--- src/rtl/scc_sequencer.sv ---
// scc_sequencer: multi-cycle FETCH/DECODE/EXECUTE/MEM/WB control sequencer with PC, retire counter and fault detection
module scc_sequencer #(
    parameter logic [31:0] RESET_PC    = 32'h0000_0000,
    parameter int unsigned MEM_TIMEOUT = 15
) (
    input  logic        clk,
    input  logic        reset,
    input  logic        run,
    input  logic        in_mem_ready,
    output logic        in_mem_en,
    output logic [31:0] in_mem_addr,
    output logic        ir_load,
    input  logic        is_halt,
    input  logic        is_mem_op,
    input  logic        is_load,
    input  logic        wb_needed,
    input  logic        is_branch,
    input  logic        branch_taken,
    input  logic [31:0] branch_target,
    input  logic        data_ready,
    output logic        data_en,
    output logic        data_we,
    output logic        rf_we,
    output logic        halted,
    output logic        fault,
    output logic [31:0] instr_count,
    output logic [2:0]  state
);

    typedef enum logic [2:0] {
        IDLE    = 3'd0,
        FETCH   = 3'd1,
        DECODE  = 3'd2,
        EXECUTE = 3'd3,
        MEM     = 3'd4,
        WB      = 3'd5,
        HALT    = 3'd6
    } state_t;

    state_t      cur, nxt;
    logic [31:0] pc, wait_cnt, br_target;
    logic        br_take, retire, fault_set;
    logic        waiting, ready_now, timed_out, misaligned, take_now;
    logic [31:0] target_now;

    // FETCH and MEM are the only states that wait on a ready handshake
    assign waiting    = (cur == FETCH) || (cur == MEM);
    assign ready_now  = (cur == FETCH) ? in_mem_ready : data_ready;
    assign timed_out  = waiting && !ready_now && (MEM_TIMEOUT != 0) && (wait_cnt == MEM_TIMEOUT);
    assign misaligned = is_branch && branch_taken && (branch_target[1:0] != 2'b00);

    // A retire straight out of EXECUTE uses the live branch inputs; later retires use the latched decision
    assign take_now   = (cur == EXECUTE) ? (is_branch && branch_taken) : br_take;
    assign target_now = (cur == EXECUTE) ? branch_target : br_target;

    assign in_mem_en   = (cur == FETCH);
    assign in_mem_addr = pc;
    assign ir_load     = (cur == FETCH) && in_mem_ready;
    assign data_en     = (cur == MEM);
    assign data_we     = (cur == MEM) && !is_load;
    assign rf_we       = (cur == WB);
    assign halted      = (cur == HALT);
    assign state       = cur;

    // Next-state selection, retire detection and fault detection
    always_comb begin
        nxt       = cur;
        retire    = 1'b0;
        fault_set = 1'b0;
        case (cur)
            IDLE:    nxt = run ? FETCH : IDLE;
            FETCH: begin
                if (in_mem_ready) begin
                    nxt = DECODE;
                end else if (timed_out) begin
                    nxt       = HALT;
                    fault_set = 1'b1;
                end
            end
            DECODE:  nxt = is_halt ? HALT : EXECUTE;
            EXECUTE: begin
                if (misaligned) begin
                    nxt       = HALT;
                    fault_set = 1'b1;
                end else if (is_mem_op) begin
                    nxt = MEM;
                end else if (wb_needed) begin
                    nxt = WB;
                end else begin
                    retire = 1'b1;
                end
            end
            MEM: begin
                if (data_ready) begin
                    if (is_load) nxt = WB;
                    else retire = 1'b1;
                end else if (timed_out) begin
                    nxt       = HALT;
                    fault_set = 1'b1;
                end
            end
            WB:      retire = 1'b1;
            HALT:    nxt = HALT;
            default: nxt = IDLE;
        endcase
        if (retire) nxt = run ? FETCH : IDLE;
    end

    // State, PC, retire counter, wait counter, branch latch and sticky fault
    always_ff @(posedge clk or negedge reset) begin
        if (!reset) begin
            cur         <= IDLE;
            pc          <= RESET_PC;
            instr_count <= 32'd0;
            fault       <= 1'b0;
            wait_cnt    <= 32'd0;
            br_take     <= 1'b0;
            br_target   <= 32'd0;
        end else begin
            cur      <= nxt;
            wait_cnt <= (waiting && !ready_now && !timed_out) ? wait_cnt + 32'd1 : 32'd0;
            if (cur == EXECUTE) begin
                br_take   <= is_branch && branch_taken;
                br_target <= branch_target;
            end
            if (retire) begin
                pc          <= take_now ? target_now : pc + 32'd4;
                instr_count <= instr_count + 32'd1;
            end
            if (fault_set) fault <= 1'b1;
        end
    end

endmodule
--- config.mk ---
export PLATFORM = asap7
export DESIGN_NAME = scc_sequencer
export DESIGN_NICKNAME = d
export VERILOG_FILES = /design/src/rtl/scc_sequencer.sv
export SDC_FILE = /design/constraint.sdc
export NUM_CORES = 1
export LEC_CHECK = 0
export ABC_CLOCK_PERIOD_IN_PS = 450
export BUFFER_PORTS_ARGS = -buffer_cell BUFx2_ASAP7_75t_R
export CAP_MARGIN = 25
export CORE_AREA = 1 1 16.9 15.5
export CORNER = TC
export DETAILED_ROUTE_END_ITERATION = 10
export DIE_AREA = 0 0 17.9 16.5
export PLACE_DENSITY = 0.68
export SKIP_CTS_REPAIR_TIMING = 1
export SYNTH_ARGS = -nofsm -noshare
export SYNTH_HDL_FRONTEND = slang
export SYNTH_SLANG_ARGS = --single-unit
--- constraint.sdc ---
# times in ps, capacitances in fF
create_clock -name clk -period 450 [get_ports clk]
set_clock_uncertainty 10 [all_clocks]
set_input_delay 22.5 -clock clk [delete_from_list [all_inputs] [get_ports clk]]
set_output_delay 22.5 -clock clk [all_outputs]
set_load 5 [all_outputs]
==> impl_metrics.env, run 1 <==
export IMPL_htree_levels=4
export IMPL_synth_cells=670
export IMPL_clockBufferDepth=2
export IMPL_wire_per_inst_um=1.83
export IMPL_combPwrFrac_pct=45.4
export IMPL_grt_ovfl_total=0
export IMPL_period_needed_ps=416
export IMPL_finalPower_uw=1630
export IMPL_cts_tree="built"
export IMPL_rows=53
export IMPL_firstDrtPassIters=4
export IMPL_synth_area_um2=100
export IMPL_netlist_area_leader_share_pct=50.2
export IMPL_fin_hold_ws_ps=2.94
export IMPL_fin_cells=1150
export IMPL_io_pins=117
export IMPL_peakVddDrop_mv=6.39
export IMPL_grt_max_degree=83
export IMPL_hold_class="input port to asynchronous set/reset pin"
export IMPL_finalCritPeriodShare_pct=92.5
export IMPL_path_depth=6
export IMPL_coreArea_um2=226
export IMPL_critPathArrivalTime_ps=470
export IMPL_path_buf_inv=0
export IMPL_die_y_um=16.5
export IMPL_drc=0
export IMPL_p_clk_share_pct=21.2
export IMPL_clk_pin_slew_ps=15
export IMPL_route_m3_wl_um=993
export IMPL_rr_startpoint="wait_cnt[0]"
export IMPL_routed_via_density=6.73
export IMPL_portBuffers=116
export IMPL_yosysWarningCount=1
export IMPL_path_max_fanout=13
export IMPL_drive_above_1_share_pct=38.6
export IMPL_reg2reg_depth=6
export IMPL_track_usage_pct=8.23
export IMPL_cp_slowest_cell="DFFASRHQNx1"
export IMPL_drv_cap=0
export IMPL_switching_share_pct=39.1
export IMPL_cts_sinks=133
export IMPL_drt_iter0_markers=163
export IMPL_p_leak_uw=0.0958
export IMPL_dp_cells=1001
export IMPL_path_cells="OR5x1, OR3x1, OR3x1, OR4x1, XOR2x2, AND2x2"
export IMPL_yosysTopAreaCell="DFFASRHQNx1"
export IMPL_setup_worst_path_class="flip-flop to flip-flop"
export IMPL_dieWidth_um=17.9
export IMPL_place_gp_congestion=0.541
export IMPL_critical_path_top_delay_family="simple AND/OR/NAND/NOR gates"
export IMPL_synth_cell_type_count=32
export IMPL_cts_made_buffers=17
export IMPL_ys_flop_type="DFFASRHQNx1"
export IMPL_wl_mm=2.10
export IMPL_worstMarginPinSlew_ps=144
export IMPL_critical_path_required_ps=503
export IMPL_ys_seq_area_share_pct=50.2
export IMPL_wl_m2_um=817
export IMPL_grt_pass1_wl_mm=3.18
export IMPL_powerDensity_nw_per_um2=12500
export IMPL_synthArstFlopShare_pct=100
export IMPL_intPower_uw=992
export IMPL_crit_path_start_kind="flip-flop"
export IMPL_clk_root_buffer_cell="BUFx4"
export IMPL_p_sw_uw=638
export IMPL_avgSynthCellArea_um2=0.150
export IMPL_status="finished, final reports clean"
export IMPL_cpMostUsedCell="OR3x1"
export IMPL_syn_to_final_growth_pct=29.4
export IMPL_num_antenna_cells=0
export IMPL_final_nets=1074
export IMPL_r2r_slack_ps=34
export IMPL_r2r_end="wait_cnt[28]"
export IMPL_rsz0062_at_grt="false"
export IMPL_clkLatencyLatePin_ps=84
export IMPL_dpl_hpwl_mm=1.41
export IMPL_maxSlewViolCount=0
export IMPL_fin_setup_tns_ps=0
export IMPL_max_freq_mhz=2400
export IMPL_hold_viol_final=0
export IMPL_cpPeakStageDelay_ps=79
export IMPL_setup_violations=0
export IMPL_end_kind="flip-flop"
export IMPL_design_die_area_um2=295
export IMPL_antenna_left=0
export IMPL_start_util_pct=44.4
export IMPL_synth_seq_cells=133
export IMPL_yosys_top_cells_area="DFFASRHQNx1, OA21x2, NAND2x1"
export IMPL_vias=7745
export IMPL_wl_m4_um=224
export IMPL_grt_pass1_vias=6432
export IMPL_maxSlewHeadroom_pct=55.1
export IMPL_power_frac_seq_pct=33.5
## worst min-delay path: cells and delay by family
| kind | cells | cell delay, ps |
|---|---|---|
| buffers and inverters | 5 | 103 |
## worst max path at each step
stage / startpoint / slack [ps] / to
global route: wait_cnt[0] / 28 / wait_cnt[28]
floorplan: state[2] / 85 / instr_count[15]
detailed placement: wait_cnt[0] / 43 / wait_cnt[28]
CTS: wait_cnt[0] / 38 / wait_cnt[28]
finish: wait_cnt[0] / 34 / wait_cnt[28]
global placement: wait_cnt[0] / 48 / wait_cnt[28]
## cell type report
type | instances | area [µm²]
Multi-Input combinational cell | 421 | 43.8
Timing Repair Buffer | 246 | 18.4
Tap cell | 106 | 3.09
Sequential cell | 133 | 50.4
Inverter | 79 | 3.48
Clock buffer | 21 | 4.13
Tie cell | 133 | 5.82
Fill cell | 1176 | 96.5
Clock inverter | 11 | 0.875
## registers in the layout, indices dropped and copies added, names as in the netlist
signal / flops
fault: 1
br_take: 1
in_mem_addr: 32
br_target: 32
state: 3
instr_count: 32
wait_cnt: 32
## synthesized netlist by cell type (9+ instances only)
cell / number
OR3x1: 50
OR2x2: 16
XNOR2x2: 21
NOR2x1: 10
NAND2x1: 53
INVx1: 77
DFFASRHQNx1: 133
AO21x1: 36
AO22x1: 9
OAI21x1: 26
AND3x1: 29
AO32x1: 12
BUFx2: 32
OR4x1: 33
AND2x2: 20
OA21x2: 50
## cell usage in the layout (no fill, tap or decap), types with 3 or more instances in the layout
cell type    instances
BUFx2              231
DFFASRHQNx1        133
TIEHIx1            133
INVx1               77
NAND2x1             53
OA21x2              50
OR3x1               50
AO21x1              36
OR4x1               33
AND3x1              29
OAI21x1             26
XNOR2x2             21
AND2x2              20
BUFx10              18
OR2x2               16
AO32x1              12
BUFx3               11
NOR2x1              10
AO22x1               9
OA211x2              8
OR5x1                7
XNOR2x1              7
INVx3                7
AND4x1               5
AND5x1               5
AO221x1              5
XOR2x2               5
AOI22x1              4
OA22x2               3
AOI21x1              3
INVx4                3
BUFx8                3
## through the flow
| stage | util, % | instance area (µm²) | setup slack (ps) |
|---|---|---|---|
| 6_report | 57.4 | 130 | 33.8 |
| 4_1_cts | 53.6 | 121 | 38.5 |
| 5_1_grt | 57.4 | 130 | 28.0 |
| 3_5_place_dp | 51.4 | 116 | 43.4 |
| 2_1_floorplan | - | 106 | 85.4 |
| 3_3_place_gp | 51.4 | 116 | 47.6 |
## metal layers
layer  up-vias  GRT usage (%)  share of wire [%]
M1        2896              -                  -
M2        4254           20.1                 39
M3         518           15.6                 47
M4          77           2.73                 11
M5           0           2.25                3.3
M6           0              0                  0
M7           -              0                  0
## kinds of logic after synthesis
kind of cell / Yosys count / share of synthesized area, %
XOR/XNOR: 33 / 5.37
flip-flops: 133 / 50.2
buffers and inverters: 115 / 6.20
AO/OA/AOI/OAI: 158 / 17.1
AND/OR/NAND/NOR: 230 / 21.1
other: 1 / 0.0435
## power by group through the flow
stage	Combinational, µW	Sequential, µW	Clock, µW
final	739	546	345
after global routing	772	553	360
after CTS	663	546	348
after detailed placement	660	552	0
after global placement	658	551	0
after floorplan	545	537	0
Note: power is estimated with default switching activity, not from simulation.
==> run 2, diff against run 1 <==
--- a/config.mk
+++ b/config.mk
@@ -12,7 +12,7 @@
 export CORNER = TC
 export DETAILED_ROUTE_END_ITERATION = 10
 export DIE_AREA = 0 0 17.9 16.5
-export PLACE_DENSITY = 0.68
+export PLACE_DENSITY = 0.74
 export SKIP_CTS_REPAIR_TIMING = 1
 export SYNTH_ARGS = -nofsm -noshare
 export SYNTH_HDL_FRONTEND = slang
==> run 2 against run 1 <==
Global-route usage shrank 0.10 points. Maximum frequency is 1.3% higher. Highest routed layer unchanged. Critical path depth stayed put. Final cell count is 0.70% lower.
==> impl_metrics.env, run 2 (synthesis results as in run 1) <==
export IMPL_status="finished, final reports clean"
export IMPL_powerDensity_nw_per_um2=12700
export IMPL_peakVddDrop_mv=6.36
export IMPL_wire_per_inst_um=1.82
export IMPL_r2r_end="wait_cnt[28]"
export IMPL_route_m3_wl_um=990
export IMPL_drive_above_1_share_pct=38.1
export IMPL_dieWidth_um=17.9
export IMPL_clkLatencyLatePin_ps=84
export IMPL_clk_pin_slew_ps=14
export IMPL_end_kind="flip-flop"
export IMPL_crit_path_start_kind="flip-flop"
export IMPL_path_max_fanout=13
export IMPL_cts_sinks=133
export IMPL_p_leak_uw=0.0955
export IMPL_finalPower_uw=1650
export IMPL_period_needed_ps=411
export IMPL_syn_to_final_growth_pct=29.1
export IMPL_fillCellCount=1129
export IMPL_rsz0062_at_grt="false"
export IMPL_wl_mm=2.07
export IMPL_rr_startpoint="wait_cnt[0]"
export IMPL_wl_m4_um=218
export IMPL_final_nets=1066
export IMPL_dp_cells=996
export IMPL_setup_violations=0
export IMPL_worstMarginPinSlew_ps=216
export IMPL_place_gp_congestion=0.544
export IMPL_hold_viol_final=0
export IMPL_finalCritPeriodShare_pct=91.3
export IMPL_grt_ovfl_total=0
export IMPL_num_antenna_cells=0
export IMPL_track_usage_pct=8.13
export IMPL_setup_worst_path_class="flip-flop to flip-flop"
export IMPL_drc=0
export IMPL_critical_path_required_ps=504
export IMPL_firstDrtPassIters=4
export IMPL_grt_max_degree=97
export IMPL_portBuffers=116
export IMPL_r2r_slack_ps=39
export IMPL_cts_made_buffers=17
export IMPL_htree_levels=4
export IMPL_hold_class="input port to flip-flop"
export IMPL_min_delay_start="branch_target[29]"
export IMPL_reg2reg_depth=6
export IMPL_fin_hold_ws_ps=5.85
export IMPL_maxSlewHeadroom_pct=32.6
export IMPL_grt_pass1_vias=6394
export IMPL_clk_root_buffer_cell="BUFx4"
export IMPL_wl_m2_um=806
export IMPL_clockBufferDepth=2
export IMPL_hold_end="br_target[29]"
export IMPL_drt_iter0_markers=164
export IMPL_cts_tree="built"
export IMPL_antenna_left=0
export IMPL_critPathArrivalTime_ps=465
export IMPL_vias=7740
export IMPL_min_path_cells=5
export IMPL_rows=53
export IMPL_drv_cap=0
export IMPL_fin_util_pct=57.3
export IMPL_grt_pass1_wl_mm=3.14
export IMPL_start_util_pct=44.4
export IMPL_dpl_hpwl_mm=1.36
export IMPL_layout_common_cells="BUFx2, DFFASRHQNx1, TIEHIx1"
export IMPL_routed_via_density=6.78
export IMPL_fin_cells=1142
export IMPL_design_die_area_um2=295
export IMPL_maxSlewViolCount=0
export IMPL_layout_commonest_cell="BUFx2"
export IMPL_fin_setup_tns_ps=0
export IMPL_die_y_um=16.5
export IMPL_io_pins=117
export IMPL_coreArea_um2=226
export IMPL_max_freq_mhz=2430
==> run 2: cell count changes in the layout (fill, tap and decap cells not counted), sizes merged <==
cell  change
BUF       -1
INV       -7
==> run 2: through the flow <==
stage | setup slack [ps] | cell area (µm²)
final | 39.1 | 130
after global routing | 27.0 | 130
after CTS | 39.4 | 121
after detailed placement | 43.7 | 116
after global placement | 48.7 | 116
after floorplan | 85.4 | 106
==> run 2: cell type report <==
| class | instances | area, µm² | area share, % |
|---|---|---|---|
| timing repair buffer | 238 | 17.7 | 13.6 |
| sequential | 133 | 50.4 | 38.9 |
| clock inverter | 4 | 0.350 | 0.270 |
| tap | 106 | 3.09 | 2.38 |
| inverter | 79 | 3.48 | 2.69 |
| clock buffer | 28 | 5.10 | 3.93 |
| tie | 133 | 5.82 | 4.49 |
| multi-input combinational | 421 | 43.8 | 33.7 |
==> run 2: layer usage <==
layer | vias up | track usage, % | share of wire (%)
M4 | 71 | 2.80 | 11
M5 | 0 | 2.25 | 2.8
M2 | 4304 | 20.1 | 39
M1 | 2877 | - | -
M6 | 0 | 0 | 0
M7 | - | 0 | 0
M3 | 488 | 15.1 | 48
==> run 2: critical path, stage by stage (launching register included) <==
cell and delay [ps]:
DFFASRHQNx1 77, OR5x1 68, OR3x1 49, OR3x1 68, OR4x1 60, XOR2x2 38, AND2x2 19
==> run 2: worst max-delay path by stage <==
stage,slack (ps),start,cells past startpoint,to
CTS,39,wait_cnt[0],6,wait_cnt[28]
global placement,49,wait_cnt[0],6,wait_cnt[28]
floorplan,85,state[2],7,instr_count[15]
detailed placement,44,wait_cnt[0],6,wait_cnt[28]
global route,27,wait_cnt[0],6,wait_cnt[28]
finish,39,wait_cnt[0],6,wait_cnt[28]
==> run 2: where the power goes <==
part	internal, µW	switching, µW	leakage, µW
sequential	458	90.9	0.0230
clock	232	138	0.00783
combinational	334	400	0.0646
total	1020	628	0.0955
==> run 3, diff against run 2 <==
--- a/config.mk
+++ b/config.mk
@@ -5,7 +5,7 @@
 export SDC_FILE = /design/constraint.sdc
 export NUM_CORES = 1
 export LEC_CHECK = 0
-export ABC_CLOCK_PERIOD_IN_PS = 450
+export ABC_CLOCK_PERIOD_IN_PS = 460
 export BUFFER_PORTS_ARGS = -buffer_cell BUFx2_ASAP7_75t_R
 export CAP_MARGIN = 25
 export CORE_AREA = 1 1 16.9 15.5
==> constraint.sdc (replaced) <==
# times in ps, capacitances in fF
create_clock -name clk -period 460 [get_ports clk]
set_clock_uncertainty 10 [all_clocks]
set_input_delay 23 -clock clk [delete_from_list [all_inputs] [get_ports clk]]
set_output_delay 23 -clock clk [all_outputs]
set_load 5 [all_outputs]
==> run 3 against run 2 <==
The run now ends with negative hold slack unresolved. Utilization decreased by 0.12 points. Global-route usage up 0.061 points. Die area unchanged. First-iteration DRC count grew 15%. Final area down 0.21%. Clock power fell by 6.0%. Clock-buffer cell count is 3 lower. Critical endpoint unchanged. Highest routed layer unchanged.
==> impl_metrics.env, run 3 (synthesis results as in run 1) <==
export IMPL_powerDensity_nw_per_um2=12400
export IMPL_die_y_um=16.5
export IMPL_clockBufferDepth=2
export IMPL_finalCritPeriodShare_pct=89.9
export IMPL_design_die_area_um2=295
export IMPL_grt_busiest_layer="M2"
export IMPL_placed_cell_area_um2=116
export IMPL_grt_ovfl_total=0
export IMPL_critical_path_required_ps=513
export IMPL_start_util_pct=44.4
export IMPL_layout_common_cells="BUFx2, DFFASRHQNx1, TIEHIx1"
export IMPL_vias=7608
export IMPL_hold_class="input port to asynchronous set/reset pin"
export IMPL_dp_cells=996
export IMPL_dp_slack_ps=54.3
export IMPL_drv_cap=0
export IMPL_portBuffers=116
export IMPL_clk_pin_slew_ps=14
export IMPL_dpl_hpwl_mm=1.39
export IMPL_coreArea_um2=226
export IMPL_final_area_um2=129
export IMPL_setup_violations=0
export IMPL_max_freq_mhz=2420
export IMPL_rows=53
export IMPL_crit_path_start_kind="flip-flop"
export IMPL_worstMarginPinSlew_ps=242
export IMPL_r2r_end="wait_cnt[28]"
export IMPL_drt_iter0_markers=188
export IMPL_grt_max_degree=95
export IMPL_r2r_slack_ps=46
export IMPL_htree_levels=4
export IMPL_io_pins=117
export IMPL_maxSlewViolCount=0
export IMPL_firstDrtPassIters=3
export IMPL_violations="negative hold slack"
export IMPL_final_nets=1065
export IMPL_use_m2_pct=20.1
export IMPL_path_max_fanout=13
export IMPL_place_gp_congestion=0.541
export IMPL_setup_worst_path_class="flip-flop to flip-flop"
export IMPL_grtUsagem4_pct=2.65
export IMPL_routed_via_density=6.67
export IMPL_wl_mm=2.08
export IMPL_p_leak_uw=0.0952
export IMPL_fillCellCount=1182
export IMPL_critPathArrivalTime_ps=466
export IMPL_end_kind="flip-flop"
export IMPL_drive_above_1_share_pct=38.0
export IMPL_period_needed_ps=414
export IMPL_use_m3_pct=15.4
export IMPL_wire_per_inst_um=1.83
export IMPL_track_usage_pct=8.19
export IMPL_drc=0
export IMPL_rsz0062_at_grt="false"
export IMPL_hold_viol_final=2
export IMPL_fin_cells=1140
export IMPL_cts_sinks=133
export IMPL_status="finished, violations left"
export IMPL_syn_to_final_growth_pct=28.8
export IMPL_layout_commonest_cell="BUFx2"
export IMPL_reg2reg_depth=6
export IMPL_cts_tree="built"
export IMPL_rr_startpoint="wait_cnt[0]"
export IMPL_antenna_left=0
export IMPL_dieWidth_um=17.9
export IMPL_clk_root_buffer_cell="BUFx4"
export IMPL_fin_hold_ws_ps=-4.46
export IMPL_maxSlewHeadroom_pct=24.2
export IMPL_worst_slack_ps=46.4
export IMPL_num_antenna_cells=0
export IMPL_grt_pass1_vias=6531
export IMPL_peakVddDrop_mv=5.47
export IMPL_clkLatencyLatePin_ps=84
export IMPL_fin_setup_tns_ps=0
export IMPL_grt_pass1_wl_mm=3.15
export IMPL_cts_made_buffers=17
## run 3: layout make-up
class / instances / area, µm² / area share, %
flip-flops and latches: 133 / 50.4 / 39.0
multi-input cells: 421 / 43.8 / 33.8
repair buffers: 237 / 17.7 / 13.6
tie cells: 133 / 5.82 / 4.50
clock buffers: 25 / 4.72 / 3.65
inverters: 79 / 3.48 / 2.69
well taps: 106 / 3.09 / 2.39
clock inverters: 6 / 0.467 / 0.361
## run 3: power by group
group / switching (µW) / total [µW] / internal (µW)
Sequential: 88.7 / 537 / 448
Combinational: 392 / 719 / 326
Clock: 134 / 347 / 213
## run 3: worst max-delay path: stages, from the launching register on
cell and delay, ps:
DFFASRHQNx1 79, OR5x1 68, OR3x1 50, OR3x1 68
OR4x1 59, XOR2x2 38, AND2x2 19
## run 3: how the worst max path moves through the flow
stage / startpoint / to / slack, ps / depth (start not counted)
after global routing: wait_cnt[0] / wait_cnt[28] / 37 / 6
final: wait_cnt[0] / wait_cnt[28] / 46 / 6
after CTS: wait_cnt[0] / wait_cnt[28] / 49 / 6
after floorplan: state[2] / instr_count[15] / 95 / 7
after detailed placement: wait_cnt[0] / wait_cnt[28] / 54 / 6
after global placement: wait_cnt[0] / wait_cnt[28] / 60 / 6
## run 3: per-stage QoR
step	power, µW	utilization, %
after floorplan	1060	-
after global placement	1180	51.2
after detailed placement	1190	51.2
after CTS	1530	53.5
after global routing	1660	57.2
final	1600	57.2
## run 3: layer usage
layer	part of all wire (%)	up-vias	wire length (µm)
M7	0	-	0
M6	0	0	0
M5	2.8	0	58
M4	9.8	70	204
M3	48	460	1010
M2	39	4203	811
M1	-	2875	-
